**config.mk**
```make
export PLATFORM = ihp-sg13g2
export DESIGN_NAME = countdown_timer_flat
export DESIGN_NICKNAME = d
export VERILOG_FILES = /design/src/rtl/countdown_timer_pkg.sv /design/src/rtl/countdown_timer_if.sv /design/src/rtl/countdown_timer_bcd_down_digit.sv /design/src/rtl/countdown_timer.sv /design/src/flat_wrapper.sv
export SDC_FILE = /design/constraint.sdc
export NUM_CORES = 1
export LEC_CHECK = 0
export ABC_AREA = 1
export ABC_CLOCK_PERIOD_IN_PS = 1750
export BUFFER_PORTS_ARGS = -buffer_cell sg13g2_buf_2
export CAP_MARGIN = 30
export CORE_ASPECT_RATIO = 0.9
export CORE_MARGIN = 24
export CORE_UTILIZATION = 36
export DETAILED_ROUTE_END_ITERATION = 8
export SYNTH_ARGS = -nofsm -noshare
export SYNTH_HDL_FRONTEND = slang
export SYNTH_SLANG_ARGS = --single-unit
```
**constraint.sdc**
```tcl
create_clock -name clk -period 1.75 [get_ports clk]
set_input_delay 0.2625 -clock clk [delete_from_list [all_inputs] [get_ports clk]]
set_output_delay 0.2625 -clock clk [all_outputs]
set_load 0.05 [all_outputs]
```
**src/rtl/countdown_timer_pkg.sv**
```systemverilog
// Shared types and constants for the cooking-time countdown.
package countdown_timer_pkg;

  typedef enum logic [1:0] {
    ST_ZERO = 2'd0,
    ST_SET  = 2'd1,
    ST_RUN  = 2'd2
  } state_e;

  localparam logic [3:0] BCD_MAX       = 4'd9;
  localparam logic [3:0] SEC_TENS_WRAP = 4'd5;

  typedef struct packed {
    logic [3:0] mins;
    logic [3:0] tens;
    logic [3:0] ones;
  } bcd_time_t;

  function automatic logic is_zero(bcd_time_t t);
    return (t == '0);
  endfunction

endpackage

```
**src/rtl/countdown_timer_if.sv**
```systemverilog
// Keypad, magnetron-control and display signals of the countdown timer.
interface countdown_timer_if;
  logic       key_valid;
  logic [3:0] key_digit;
  logic       mag_on;
  logic       time_over;
  logic       done;
  logic [3:0] mins;
  logic [3:0] secs_tens;
  logic [3:0] secs_ones;

  modport master (
    output key_valid, key_digit, mag_on,
    input  time_over, done, mins, secs_tens, secs_ones
  );

  modport slave (
    input  key_valid, key_digit, mag_on,
    output time_over, done, mins, secs_tens, secs_ones
  );
endinterface

```
**src/rtl/countdown_timer_bcd_down_digit.sv**
```systemverilog
// One BCD digit decrementer; loads WRAP and borrows when decremented from 0.
module bcd_down_digit #(
  parameter logic [3:0] WRAP = 4'd9
) (
  input  logic [3:0] digit,
  input  logic       dec_in,
  output logic [3:0] digit_dec,
  output logic       borrow_out
);

  // Digits 6..9 in the tens position simply count down like any other value.
  always_comb begin
    digit_dec  = digit;
    borrow_out = 1'b0;
    if (dec_in) begin
      if (digit == 4'd0) begin
        digit_dec  = WRAP;
        borrow_out = 1'b1;
      end else begin
        digit_dec = digit - 4'd1;
      end
    end
  end

endmodule

```
**src/rtl/countdown_timer.sv**
```systemverilog
// M:SS cooking-time countdown: keypad shift-in while idle, one decrement per
// TICK_DIV cycles while the magnetron runs, time_over/done to magnetron control.
//
// state   | meaning
// ST_ZERO | stored time is 0:00
// ST_SET  | nonzero time, magnetron off (entry allowed)
// ST_RUN  | nonzero time, magnetron on (counting down)
module countdown_timer
  import countdown_timer_pkg::*;
#(
  parameter int TICK_DIV = 50_000_000
) (
  input  logic              clk,
  input  logic              Nreset,
  input  logic              Nclear,
  countdown_timer_if.slave  tif
);

  localparam int PW = $clog2(TICK_DIV);
  localparam logic [PW-1:0] PRESC_LAST = PW'(TICK_DIV - 1);

  state_e          state_q, state_d;
  bcd_time_t       time_q, time_d, time_dec, key_time;
  logic [PW-1:0]   presc_q, presc_d;
  logic            time_over_q, time_over_d;
  logic            done_q, done_d;
  logic            count_en, tick, dec_ok, key_ok;
  logic            borrow_ones, borrow_tens, borrow_mins;

  // Counting is enabled on the SET->RUN edge already, so the first tick lands
  // on the TICK_DIV-th edge after mag_on rises.
  assign count_en = tif.mag_on && (state_q != ST_ZERO);
  assign tick     = count_en && (presc_q == PRESC_LAST);
  // A borrow out of the minutes digit would mean decrementing 0:00.
  assign dec_ok   = tick && !borrow_mins;
  assign key_ok   = tif.key_valid && (tif.key_digit <= BCD_MAX) && !tif.mag_on;
  assign key_time = {time_q.tens, time_q.ones, tif.key_digit};

  bcd_down_digit #(.WRAP(BCD_MAX)) u_ones (
    .digit      (time_q.ones),
    .dec_in     (tick),
    .digit_dec  (time_dec.ones),
    .borrow_out (borrow_ones)
  );

  bcd_down_digit #(.WRAP(SEC_TENS_WRAP)) u_tens (
    .digit      (time_q.tens),
    .dec_in     (borrow_ones),
    .digit_dec  (time_dec.tens),
    .borrow_out (borrow_tens)
  );

  bcd_down_digit #(.WRAP(BCD_MAX)) u_mins (
    .digit      (time_q.mins),
    .dec_in     (borrow_tens),
    .digit_dec  (time_dec.mins),
    .borrow_out (borrow_mins)
  );

  // State, time, prescaler and output registers.
  always_ff @(posedge clk or negedge Nreset) begin
    if (!Nreset) begin
      state_q     <= ST_ZERO;
      time_q      <= '0;
      presc_q     <= '0;
      time_over_q <= 1'b1;
      done_q      <= 1'b0;
    end else begin
      state_q     <= state_d;
      time_q      <= time_d;
      presc_q     <= presc_d;
      time_over_q <= time_over_d;
      done_q      <= done_d;
    end
  end

  // Next state: clear beats decrement beats key entry; prescaler idles at 0.
  always_comb begin
    state_d = state_q;
    time_d  = time_q;
    presc_d = '0;
    if (!Nclear) begin
      state_d = ST_ZERO;
      time_d  = '0;
    end else if (dec_ok) begin
      time_d  = time_dec;
      state_d = is_zero(time_dec) ? ST_ZERO : ST_RUN;
    end else if (count_en) begin
      presc_d = presc_q + PW'(1);
      state_d = ST_RUN;
    end else if (key_ok) begin
      time_d  = key_time;
      state_d = is_zero(key_time) ? ST_ZERO : ST_SET;
    end else if (state_q == ST_RUN) begin
      state_d = ST_SET;
    end
  end

  // Outputs follow the next-state time so they move with the digits.
  always_comb begin
    time_over_d = is_zero(time_d);
    done_d      = Nclear && dec_ok && is_zero(time_dec);
  end

  assign tif.time_over = time_over_q;
  assign tif.done      = done_q;
  assign tif.mins      = time_q.mins;
  assign tif.secs_tens = time_q.tens;
  assign tif.secs_ones = time_q.ones;

endmodule

```
**src/flat_wrapper.sv**
```systemverilog
// flat-port wrapper written by rule: the top's interface ports become plain ports
module countdown_timer_flat import countdown_timer_pkg::*;
#(
  parameter int TICK_DIV = 50_000_000
)
  (clk, Nreset, Nclear, tif_key_valid, tif_key_digit, tif_mag_on, tif_time_over, tif_done, tif_mins, tif_secs_tens, tif_secs_ones);
  countdown_timer_if tif_i ();
  input  logic clk;
  input  logic Nreset;
  input  logic Nclear;
  input wire logic [$bits(tif_i.key_valid)-1:0] tif_key_valid;
  input wire logic [$bits(tif_i.key_digit)-1:0] tif_key_digit;
  input wire logic [$bits(tif_i.mag_on)-1:0] tif_mag_on;
  output wire logic [$bits(tif_i.time_over)-1:0] tif_time_over;
  output wire logic [$bits(tif_i.done)-1:0] tif_done;
  output wire logic [$bits(tif_i.mins)-1:0] tif_mins;
  output wire logic [$bits(tif_i.secs_tens)-1:0] tif_secs_tens;
  output wire logic [$bits(tif_i.secs_ones)-1:0] tif_secs_ones;
  assign tif_i.key_valid = tif_key_valid;
  assign tif_i.key_digit = tif_key_digit;
  assign tif_i.mag_on = tif_mag_on;
  assign tif_time_over = tif_i.time_over;
  assign tif_done = tif_i.done;
  assign tif_mins = tif_i.mins;
  assign tif_secs_tens = tif_i.secs_tens;
  assign tif_secs_ones = tif_i.secs_ones;
  countdown_timer #(.TICK_DIV(TICK_DIV)) u_core (.clk(clk), .Nreset(Nreset), .Nclear(Nclear), .tif(tif_i));
endmodule
```
==> flow_summary.yaml, run 1 <==
power:
  ir_worst_vdd_uv: 3500
  seqPwrFrac_pct: 69.9
  cell_internal_pwr_w: 0.00156
  total_power_w: 0.00190
  power_switching_w: 0.000332
  p_per_area_nw_per_um2: 358
  power.leakage_nw: 432
  combinationalPowerShare_pct: 7.7
  proportion_of_total_power_due_to_net_switching_pct: 17.5
  clockPowerShare_pct: 22.4
detailed_routing:
  vias: 2445
  route.detailed.drc: 0
  vias_cell: 5.73
  antenna_left: 0
  routed_wirelength_um: 9050
  initialDrtViolationCount: 142
  routedWlPerCell_um: 21.2
  drt_pre_antenna_iters: 4
critical_path:
  cp_cell_sequence: "nand2_2 > nor3_2 > nand4_1 > buf_2 > nor3_2 > nand4_1 > nor3_2 > nand4_1 > buf_2 > nor3_2 > nand2_2 > nand2_1 > nor2b_1"
  startpoint_type: "flop"
  worst-endpoint-arrival_ns: 1.87
  r2r.worst_path.cells: 13
  critical_path_required_ns: 1.86
  critical_path.endpoint_type: "flop"
  cp_slowest_cell: "sg13g2_dfrbpq_2"
  cp_max_fo: 3
  timing.setup.critical_path_class: "flop to flop"
  cpPeakStageDelay_ns: 0.20
  critical_path.most_common_cell: "sg13g2_nor3_2"
layout:
  antenna_diode_count: 0
  drive_above_1_share_pct: 16.4
  flow.area_growth_from_synthesis_pct: 17.7
  final_nets: 432
  most-common-layout-cells: "63 x sg13g2_inv_1, 53 x sg13g2_nand2_1, 44 x sg13g2_buf_1"
  layout.cells.most_common: "sg13g2_inv_1"
global_route:
  grt_remaining_overflow: 0
  grt_use_total_pct: 4.99
  grt_pass1_vias: 2575
  global_route_wire_length_before_repair_um: 15200
  maximum_number_of_pins_on_one_net_before_global_route_repair: 9
  grt_antenna_before_repair: 0
synth:
  yosys_register_bits: 42
  synth.yosys.seq_area_share_pct: 45.8
  postSynthNetCount: 351
  synthesis.area_um2: 4490
  post_synth_num_cell_types: 23
  gate_count_of_the_mapped_netlist: 342
  yosysWarnings: 1
  postSynthAreaPerCell_um2: 13.1
placement:
  hpwlAfterDp_um: 7220
  buffers_added_on_ports: 22
  finalWeightedCongestion: 0.481
status:
  failed_checks: "setup timing"
  run_status: "finished with violations"
timing:
  setup_repair_after_global_routing_missed_its_margin: "true"
  drv_fanout: 0
  setup_viol_count_final: 1
  maxSlewHeadroom_pct: 91.3
  hold_viol_final: 0
  fin_skew_ns: 0.00605
  highest_attainable_clock_frequency_ghz: 0.569
  finalMaxSlewViolations: 0
  final_critical_path_required_period_ns: 1.76
  finalWorstSetupSlack_ns: -0.00689
  period_share_pct: 100
  tightestPinTransition_ns: 0.218
  fin_setup_tns_ns: -0.00689
die:
  dieWidth_um: 166
  design.portCount: 23
  floorplan.die.height_um: 154
  num_tap_cells: 0
  rows: 27
  initial_core_util_pct: 37.4
  coreArea_um2: 12000
  die_area_um2: 25500
clocking:
  clock_tree_root_buffer_cell: "sg13g2_buf_4"
  cts.hold.buffers_added: 0
  clk_pin_slew_ns: 0.05
  tritoncts: "done"
  clockBufferDepth: 2
  clkLatencyLatePin_ns: 0.23
  clock_sink_count: 42
  clock_tree.htree_level_count: 3
  cts_made_buffers: 9
job:
  maxCapViolCount: 0
hold_path:
  worst_hold_path_class: "input port to asynchronous set/reset pin"
## cells in the mapped netlist
cell,number,share of area (%)
sg13g2_nand2_2,5,1.2
sg13g2_and3_1,2,0.57
sg13g2_nand3b_1,3,0.85
sg13g2_buf_1,4,0.65
sg13g2_nor4_1,8,1.9
sg13g2_inv_2,1,0.16
sg13g2_nor3_2,4,1.5
sg13g2_o21ai_1,13,2.6
sg13g2_nand2_1,56,9.0
sg13g2_nand4_1,11,2.7
sg13g2_nor2b_1,6,1.2
sg13g2_nor2_2,2,0.48
sg13g2_dfrbpq_1,42,46
sg13g2_nor2_1,41,6.6
sg13g2_and2_1,3,0.61
sg13g2_inv_8,1,0.40
sg13g2_xnor2_1,1,0.32
sg13g2_nor3_1,31,6.3
sg13g2_inv_1,60,7.3
sg13g2_nand3_1,16,3.2
sg13g2_buf_4,1,0.32
sg13g2_a21o_1,1,0.28
sg13g2_a21oi_1,30,6.1
## per-layer routing
| metal | part of all wire (%) | wire, µm | up-vias | GRT usage (%) |
|---|---|---|---|---|
| Metal5 | 0.14 | 13 | - | 0 |
| Metal4 | 2.2 | 200 | 4 | 0 |
| Metal3 | 46 | 4200 | 37 | 8.17 |
| Metal2 | 51 | 4630 | 1090 | 12.3 |
| Metal1 | - | - | 1314 | - |
## state kept, by name, indices dropped and copies added, names as in the netlist
signal                flops
u_core.tif.secs_tens      4
u_core.tif.time_over      1
u_core.tif.mins           4
u_core.tif.secs_ones      4
u_core.state_q            2
u_core.tif.done           1
u_core.presc_q           26
## worst paths after layout
check | from | endpoint | slack [ns]
setup / recovery | u_core.presc_q[0]$_DFF_PN0_ | u_core.presc_q[25]$_DFF_PN0_ | -0.007
hold / removal | Nreset | u_core.tif.secs_tens[2]$_DFF_PN0_ | 0.26
setup reg to reg | u_core.presc_q[0]$_DFF_PN0_ | u_core.presc_q[25]$_DFF_PN0_ | -0.007
hold reg to reg | u_core.presc_q[21]$_DFF_PN0_ | u_core.presc_q[21]$_DFF_PN0_ | 0.29
max in group asynchronous | Nreset | u_core.presc_q[8]$_DFF_PN0_ | 1.00
min in group clk | Nclear | u_core.tif.secs_tens[3]$_DFF_PN0_ | 0.26
## final cells by class
class | count | area [µm²]
fill | 775 | 6710
multi-input combinational | 233 | 2090
sequential | 42 | 2060
timing repair buffer | 75 | 611
inverter | 62 | 357
clock buffer | 9 | 131
clock inverter | 6 | 32.7
## power by group through the flow
stage	combinational (W)	clock, W	sequential [W]
final	0.000145	0.000425	0.00132
after global routing	0.000164	0.000479	0.00132
after CTS	0.000143	0.000436	0.00132
after detailed placement	0.000142	0	0.00134
after global placement	0.000141	0	0.00134
after floorplan	0.0000697	0	0.00135
## what timing repair did
action	CTS	global route
hold endpoints to repair	0	0
endpoints found under the setup margin	1	15
resized for setup	3	19
pin swaps	1	3
setup buffers	0	9
## kinds of logic (layout without fill, tap and decap cells)
kind of cell    Yosys count  in the layout  synth area share [%]
compound gates           44             44                  8.96
xor+xnor                  1              1                 0.323
buf+inv                  67            152                  8.80
flops                    42             42                  45.8
simple gates            188            188                  36.1
## stage by stage
stage | worst slack [ns] | std cells | hold slack [ns] | area, µm² | utilization [%]
3_5_place_dp | -0.0643 | 403 | 0.278 | 4990 | 41.6
2_1_floorplan | 0.0897 | 342 | 0.259 | 4490 | -
6_report | -0.00689 | 427 | 0.262 | 5290 | 44.1
3_3_place_gp | -0.0355 | 403 | 0.272 | 4990 | 41.6
5_1_grt | -0.175 | 427 | 0.244 | 5290 | 44.1
4_1_cts | 0.00210 | 418 | 0.252 | 5160 | 43.0
## critical path, delay by kind of cell (launching register included)
kind / cells / cell delay (ns)
and+or+nand+nor: 11 / 1.18
DFF: 1 / 0.20
buffers and inverters: 2 / 0.26
(Power assumes the default switching activity.)
==> inputs of run 2 (changes only) <==
--- a/config.mk
+++ b/config.mk
@@ -13,6 +13,7 @@
 export CORE_MARGIN = 24
 export CORE_UTILIZATION = 36
 export DETAILED_ROUTE_END_ITERATION = 8
+export SETUP_SLACK_MARGIN = 0.1
 export SYNTH_ARGS = -nofsm -noshare
 export SYNTH_HDL_FRONTEND = slang
 export SYNTH_SLANG_ARGS = --single-unit
==> run 2 against run 1 <==
Clock-buffer cell count unchanged. Die area unchanged. Combinational power barely moved. Via count is 3.2% higher. Utilization increased by 1.0 points. Hold slack got worse by 0.0010 ns. Clock skew about the same. Setup slack gained 0.082 ns. Cell count grew 1.4%. Clock power shrank 0.9%. Wire length rose by 5.4%. Sequential share of layout area down 0.83 points. The run now ends clean.
==> flow_summary.yaml, run 2 (synthesis results as in run 1) <==
layout:
  antenna_diode_count: 0
  registers.top_by_ff_count: "u_core.presc_q"
  finalCoreUtilization_pct: 45.1
  drive_above_1_share_pct: 19.6
  flow.area_growth_from_synthesis_pct: 20.3
  multiInputGateArea_um2: 2150
  final.fill_count: 758
  final_nets: 438
  ff_latch_area_um2: 2060
  most-common-layout-cells: "63 x sg13g2_inv_1, 48 x sg13g2_buf_1, 46 x sg13g2_nand2_1"
  largest_register_ffs: 26
  layout.cells.most_common: "sg13g2_inv_1"
  layout.cells.non_filler: 433
timing:
  setup_viol_count_final: 0
  final_critical_path_required_period_ns: 1.68
  setup_repair_after_global_routing_missed_its_margin: "true"
  finalMaxSlewViolations: 0
  period_share_pct: 95.7
  hold_viol_final: 0
  fin_worst_hold_slack_ns: 0.261
  tightestPinTransition_ns: 0.235
  fin_skew_ns: 0.00624
  drv_fanout: 0
  highest_attainable_clock_frequency_ghz: 0.597
  maxSlewHeadroom_pct: 90.6
  fin_setup_tns_ns: 0
detailed_routing:
  route.detailed.drc: 0
  vias: 2523
  antenna_left: 0
  routed_wirelength_um: 9540
  wl_metal2_um: 4860
  initialDrtViolationCount: 180
  metal3_wl_um: 4270
  routed-wl-metal4_um: 401
  drt_pre_antenna_iters: 4
  highest_layer: "Metal4"
  routedWlPerCell_um: 22.0
  vias_cell: 5.83
clocking:
  clockBufferDepth: 2
  clkLatencyLatePin_ns: 0.23
  clock_tree_root_buffer_cell: "sg13g2_buf_4"
  cts_made_buffers: 9
  tritoncts: "done"
  cts.hold.buffers_added: 0
  clk_pin_slew_ns: 0.05
  clock_tree.htree_level_count: 3
  clock_sink_count: 42
power:
  combinationalPowerShare_pct: 7.5
  seqPwrFrac_pct: 70.2
  ir_worst_vdd_uv: 3800
  power.leakage_nw: 427
  p_per_area_nw_per_um2: 349
  proportion_of_total_power_due_to_net_switching_pct: 17.3
  cell_internal_pwr_w: 0.00156
  power_switching_w: 0.000327
  clockPowerShare_pct: 22.3
  total_power_w: 0.00189
die:
  design.portCount: 23
  num_tap_cells: 0
  initial_core_util_pct: 37.4
  coreArea_um2: 12000
  rows: 27
  dieWidth_um: 166
  die_area_um2: 25500
  floorplan.die.height_um: 154
placement:
  hpwlAfterDp_um: 7190
  finalWeightedCongestion: 0.483
  buffers_added_on_ports: 22
  place.detailed.instances: 394
critical_path:
  r2r.worst_path.cells: 15
  critical_path.endpoint_type: "flop"
  worst_r2r_endpoint: "u_core.state_q[1]$_DFFE_PN0P_"
  cp_max_fo: 5
  worst-endpoint-arrival_ns: 1.77
  critical_path_required_ns: 1.85
  critical_path.reg2reg.startpoint: "u_core.presc_q[0]$_DFF_PN0_"
  r2r_setup_slack_ns: 0.07
  startpoint_type: "flop"
  timing.setup.critical_path_class: "flop to flop"
hold_path:
  holdPathStages: 3
  timing.hold.worst.start: "Nclear"
  hold_path_end: "u_core.tif.mins[0]$_DFF_PN0_"
  worst_hold_path_class: "input port to flop"
global_route:
  maximum_number_of_pins_on_one_net_before_global_route_repair: 9
  grt_antenna_before_repair: 0
  grt_remaining_overflow: 0
  grt_use_total_pct: 4.96
  global_route_wire_length_before_repair_um: 15200
  grt_pass1_vias: 2565
status:
  run_status: "completed"
job:
  maxCapViolCount: 0
-- run 2: changes by cell type in the layout (fill, tap and decap cells not counted), moves of 3 or more --
cell / before / now
sg13g2_a21oi_1: 29 / 26
sg13g2_buf_1: 44 / 48
sg13g2_a21oi_2: 1 / 4
sg13g2_buf_2: 29 / 32
sg13g2_nand2_2: 8 / 15
sg13g2_nand2_1: 53 / 46
sg13g2_inv_2: 4 / 1
sg13g2_inv_4: 0 / 3
-- run 2: power by group through the flow --
| stage | Combinational, W | Clock [W] | Sequential (W) |
|---|---|---|---|
| floorplan | 0.0000697 | 0 | 0.00135 |
| global placement | 0.000136 | 0 | 0.00134 |
| detailed placement | 0.000137 | 0 | 0.00134 |
| CTS | 0.000140 | 0.000435 | 0.00132 |
| global route | 0.000158 | 0.000473 | 0.00132 |
| finish | 0.000142 | 0.000421 | 0.00133 |
-- run 2: routing by layer --
| layer | global-route usage [%] | vias to the layer above |
|---|---|---|
| Metal4 | 0.105 | 0 |
| Metal2 | 12.0 | 1124 |
| Metal5 | 0 | - |
| Metal1 | - | 1328 |
| Metal3 | 8.22 | 71 |
-- run 2: final cells by class --
class                      instances  share of cell area, %
multi-input combinational        233                   39.8
sequential                        42                   38.2
timing repair buffer              81                   12.2
inverter                          62                   6.81
clock buffer                       9                   2.42
clock inverter                     6                  0.604
-- run 2: repair_timing --
| item | in CTS | in global routing |
|---|---|---|
| pin swaps | 3 | 16 |
| cloned | 0 | 0 |
| setup buffers | 11 | 13 |
| endpoints found under the setup margin | 10 | 21 |
| resized for setup | 11 | 29 |
-- run 2: worst max-delay path, stage by stage, from the launching register on --
cell and delay, ns:
sg13g2_dfrbpq_2 0.20, sg13g2_nand2_2 0.07, sg13g2_nor3_2 0.11, sg13g2_nand4_1 0.13, sg13g2_buf_2 0.12, sg13g2_inv_4 0.04
sg13g2_nand2_2 0.06, sg13g2_nor2_2 0.08, sg13g2_nand2_2 0.09, sg13g2_buf_1 0.10, sg13g2_nand2_2 0.04, sg13g2_nand2_2 0.06
sg13g2_nor3_2 0.09, sg13g2_nand4_1 0.19, sg13g2_nand2_1 0.09, sg13g2_nand3_1 0.08
-- run 2: worst max path at each step --
| stage | slack (ns) | cells after the start | from | to |
|---|---|---|---|---|
| 2_1_floorplan | 0.11 | 11 | u_core.presc_q[0]$_DFF_PN0_ | u_core.presc_q[25]$_DFF_PN0_ |
| 3_3_place_gp | -0.02 | 16 | tif_mag_on | u_core.tif.time_over$_DFF_PN1_ |
| 3_5_place_dp | 0.001 | 16 | tif_mag_on | u_core.tif.time_over$_DFF_PN1_ |
| 4_1_cts | 0.09 | 17 | u_core.presc_q[20]$_DFF_PN0_ | u_core.tif.time_over$_DFF_PN1_ |
| 5_1_grt | -0.09 | 15 | u_core.presc_q[0]$_DFF_PN0_ | u_core.state_q[1]$_DFFE_PN0P_ |
| 6_report | 0.07 | 15 | u_core.presc_q[0]$_DFF_PN0_ | u_core.state_q[1]$_DFFE_PN0P_ |
-- run 2: through the flow --
step                instance area (µm²)  worst slack, ns
global placement                   4910          -0.0152
detailed placement                 4910         0.000973
CTS                                5210           0.0860
global route                       5410          -0.0889
floorplan                          4500            0.108
finish                             5410           0.0749
==> inputs of run 3 (changes only) <==
--- a/config.mk
+++ b/config.mk
@@ -6,7 +6,7 @@
 export NUM_CORES = 1
 export LEC_CHECK = 0
 export ABC_AREA = 1
-export ABC_CLOCK_PERIOD_IN_PS = 1750
+export ABC_CLOCK_PERIOD_IN_PS = 1700
 export BUFFER_PORTS_ARGS = -buffer_cell sg13g2_buf_2
 export CAP_MARGIN = 30
 export CORE_ASPECT_RATIO = 0.9
@@ -14,6 +14,7 @@
 export CORE_UTILIZATION = 36
 export DETAILED_ROUTE_END_ITERATION = 8
 export SETUP_SLACK_MARGIN = 0.1
+export SKIP_LAST_GASP = 1
 export SYNTH_ARGS = -nofsm -noshare
 export SYNTH_HDL_FRONTEND = slang
 export SYNTH_SLANG_ARGS = --single-unit
==> constraint.sdc (replaced) <==
create_clock -name clk -period 1.7 [get_ports clk]
set_input_delay 0.255 -clock clk [delete_from_list [all_inputs] [get_ports clk]]
set_output_delay 0.255 -clock clk [all_outputs]
set_load 0.05 [all_outputs]
==> run 3 against run 2 <==
The run now ends with setup timing unresolved. Combinational power increased by 4%. Clock skew about the same. Final area increased by 2.8%. Wire length increased by 0.95%. Non-clock buffer count increased by 23. Total power increased by 3.3%. Hold slack got worse by 0.016 ns. Highest routed layer unchanged.
==> flow_summary.yaml, run 3 (synthesis results as in run 1) <==
status:
  run_status: "finished with violations"
  failed_checks: "setup timing"
layout:
  final.fill_count: 756
  registers.top_by_ff_count: "u_core.presc_q"
  most-common-layout-cells: "75 x sg13g2_buf_1, 63 x sg13g2_inv_1, 49 x sg13g2_nand2_1"
  largest_register_ffs: 26
  final_nets: 461
  antenna_diode_count: 0
  drive_above_1_share_pct: 17.1
  layout.cells.most_common: "sg13g2_buf_1"
  layout.cells.non_filler: 456
  flow.area_growth_from_synthesis_pct: 23.7
timing:
  tightestPinTransition_ns: 0.217
  maxSlewHeadroom_pct: 91.4
  drv_fanout: 0
  setup_repair_after_global_routing_missed_its_margin: "true"
  final_critical_path_required_period_ns: 1.78
  finalWorstSetupSlack_ns: -0.0817
  highest_attainable_clock_frequency_ghz: 0.561
  hold_viol_final: 0
  finalMaxSlewViolations: 0
  setup_viol_count_final: 2
  fin_skew_ns: 0.00640
  fin_setup_tns_ns: -0.139
  period_share_pct: 105
critical_path:
  timing.setup.critical_path_class: "flop to flop"
  critical_path_required_ns: 1.81
  startpoint_type: "flop"
  critical_path.endpoint_type: "flop"
  worst-endpoint-arrival_ns: 1.89
  cp_max_fo: 3
placement:
  place.detailed.instances: 417
  buffers_added_on_ports: 22
  pre_cts_slack_ns: -0.0600
  finalWeightedCongestion: 0.484
  hpwlAfterDp_um: 7350
power:
  power.leakage_nw: 416
  seqPwrFrac_pct: 69.9
  ir_worst_vdd_uv: 3900
  clockPowerShare_pct: 22.5
  cell_internal_pwr_w: 0.00161
  power_switching_w: 0.000342
  p_per_area_nw_per_um2: 351
  proportion_of_total_power_due_to_net_switching_pct: 17.5
  combinationalPowerShare_pct: 7.5
clocking:
  clock_tree.htree_level_count: 3
  tritoncts: "done"
  clkLatencyLatePin_ns: 0.24
  clockBufferDepth: 2
  clock_sink_count: 42
  clk_pin_slew_ns: 0.05
  cts_made_buffers: 9
  clock_tree_root_buffer_cell: "sg13g2_buf_4"
  cts.hold.buffers_added: 0
die:
  rows: 27
  initial_core_util_pct: 37.4
  floorplan.die.height_um: 154
  num_tap_cells: 0
  die_area_um2: 25500
  coreArea_um2: 12000
  design.portCount: 23
  dieWidth_um: 166
hold_path:
  worst_hold_path_class: "input port to asynchronous set/reset pin"
global_route:
  maximum_number_of_pins_on_one_net_before_global_route_repair: 9
  grt_antenna_before_repair: 0
  grt_pass1_vias: 2620
  grt_use_total_pct: 5.12
  global_route_wire_length_before_repair_um: 15300
  grt_remaining_overflow: 0
detailed_routing:
  routed-wl-metal4_um: 244
  drt_pre_antenna_iters: 4
  vias_cell: 5.56
  wl_metal2_um: 5050
  routed_wirelength_um: 9630
  vias: 2534
  antenna_left: 0
  metal3_wl_um: 4330
  initialDrtViolationCount: 118
  routedWlPerCell_um: 21.1
  route.detailed.drc: 0
job:
  maxCapViolCount: 0
## run 3: layout make-up
cell class / instances / area [µm²] / area share (%)
clock buffers: 9 / 131 / 2.35
clock inverters: 6 / 32.7 / 0.587
inverters: 62 / 361 / 6.49
multi-input cells: 233 / 2150 / 38.7
flip-flops and latches: 42 / 2060 / 37.1
repair buffers: 104 / 822 / 14.8
## run 3: worst paths after layout
path	startpoint	end	slack (ns)	depth (start not counted)
hold reg to reg	u_core.presc_q[13]$_DFF_PN0_	u_core.presc_q[13]$_DFF_PN0_	0.29	2
hold / removal	Nreset	u_core.tif.done$_DFF_PN0_	0.24	1
setup reg to reg	u_core.presc_q[0]$_DFF_PN0_	u_core.presc_q[6]$_DFF_PN0_	-0.08	23
min in group clk	Nclear	u_core.tif.secs_ones[3]$_DFF_PN0_	0.24	3
setup / recovery	u_core.presc_q[0]$_DFF_PN0_	u_core.presc_q[6]$_DFF_PN0_	-0.08	23
max in group asynchronous	Nreset	u_core.presc_q[12]$_DFF_PN0_	0.94	3
## run 3: power groups by stage
stage                     Combinational (W)  Clock (W)  Sequential [W]
final                              0.000147   0.000440         0.00136
after CTS                          0.000148   0.000448         0.00136
after global placement             0.000145          0         0.00138
after detailed placement           0.000145          0         0.00138
after global routing               0.000164   0.000497         0.00136
after floorplan                   0.0000717          0         0.00139
## run 3: per-stage QoR
stage	hold slack, ns	power (W)	instance area, µm²	utilization, %
6_report	0.244	0.00195	5560	46.3
5_1_grt	0.229	0.00202	5560	46.3
4_1_cts	0.231	0.00196	5460	45.5
3_5_place_dp	0.265	0.00153	5090	42.4
3_3_place_gp	0.255	0.00153	5090	42.4
2_1_floorplan	0.248	0.00146	4500	-
## run 3: what timing repair did
item / in CTS / in global routing
pin swaps: 7 / 9
setup buffers: 19 / 5
gates resized for setup: 13 / 16
cloned: 0 / 0
endpoints found under the setup margin: 11 / 31
## run 3: routing by layer
layer,global-route usage [%],share of wire (%),up-vias
Metal4,0,2.5,0
Metal1,-,-,1371
Metal2,12.9,52,1116
Metal3,8.15,45,47
Metal5,0,0,-
## run 3: worst max-delay path, cell delays in order (launching register included)
cell and delay (ns):
sg13g2_dfrbpq_2 0.19, sg13g2_nand2_2 0.07, sg13g2_nor3_2 0.11, sg13g2_buf_1 0.09, sg13g2_buf_1 0.06, sg13g2_buf_1 0.06
sg13g2_buf_1 0.06, sg13g2_buf_1 0.06, sg13g2_buf_1 0.06, sg13g2_buf_1 0.06, sg13g2_buf_1 0.06, sg13g2_buf_1 0.06
sg13g2_buf_1 0.07, sg13g2_buf_1 0.07, sg13g2_buf_1 0.07, sg13g2_buf_1 0.06, sg13g2_buf_1 0.06, sg13g2_buf_2 0.09
sg13g2_nand2_2 0.05, sg13g2_inv_2 0.05, sg13g2_nand2_2 0.05, sg13g2_inv_2 0.03, sg13g2_nor2_1 0.04, sg13g2_nor3_2 0.07
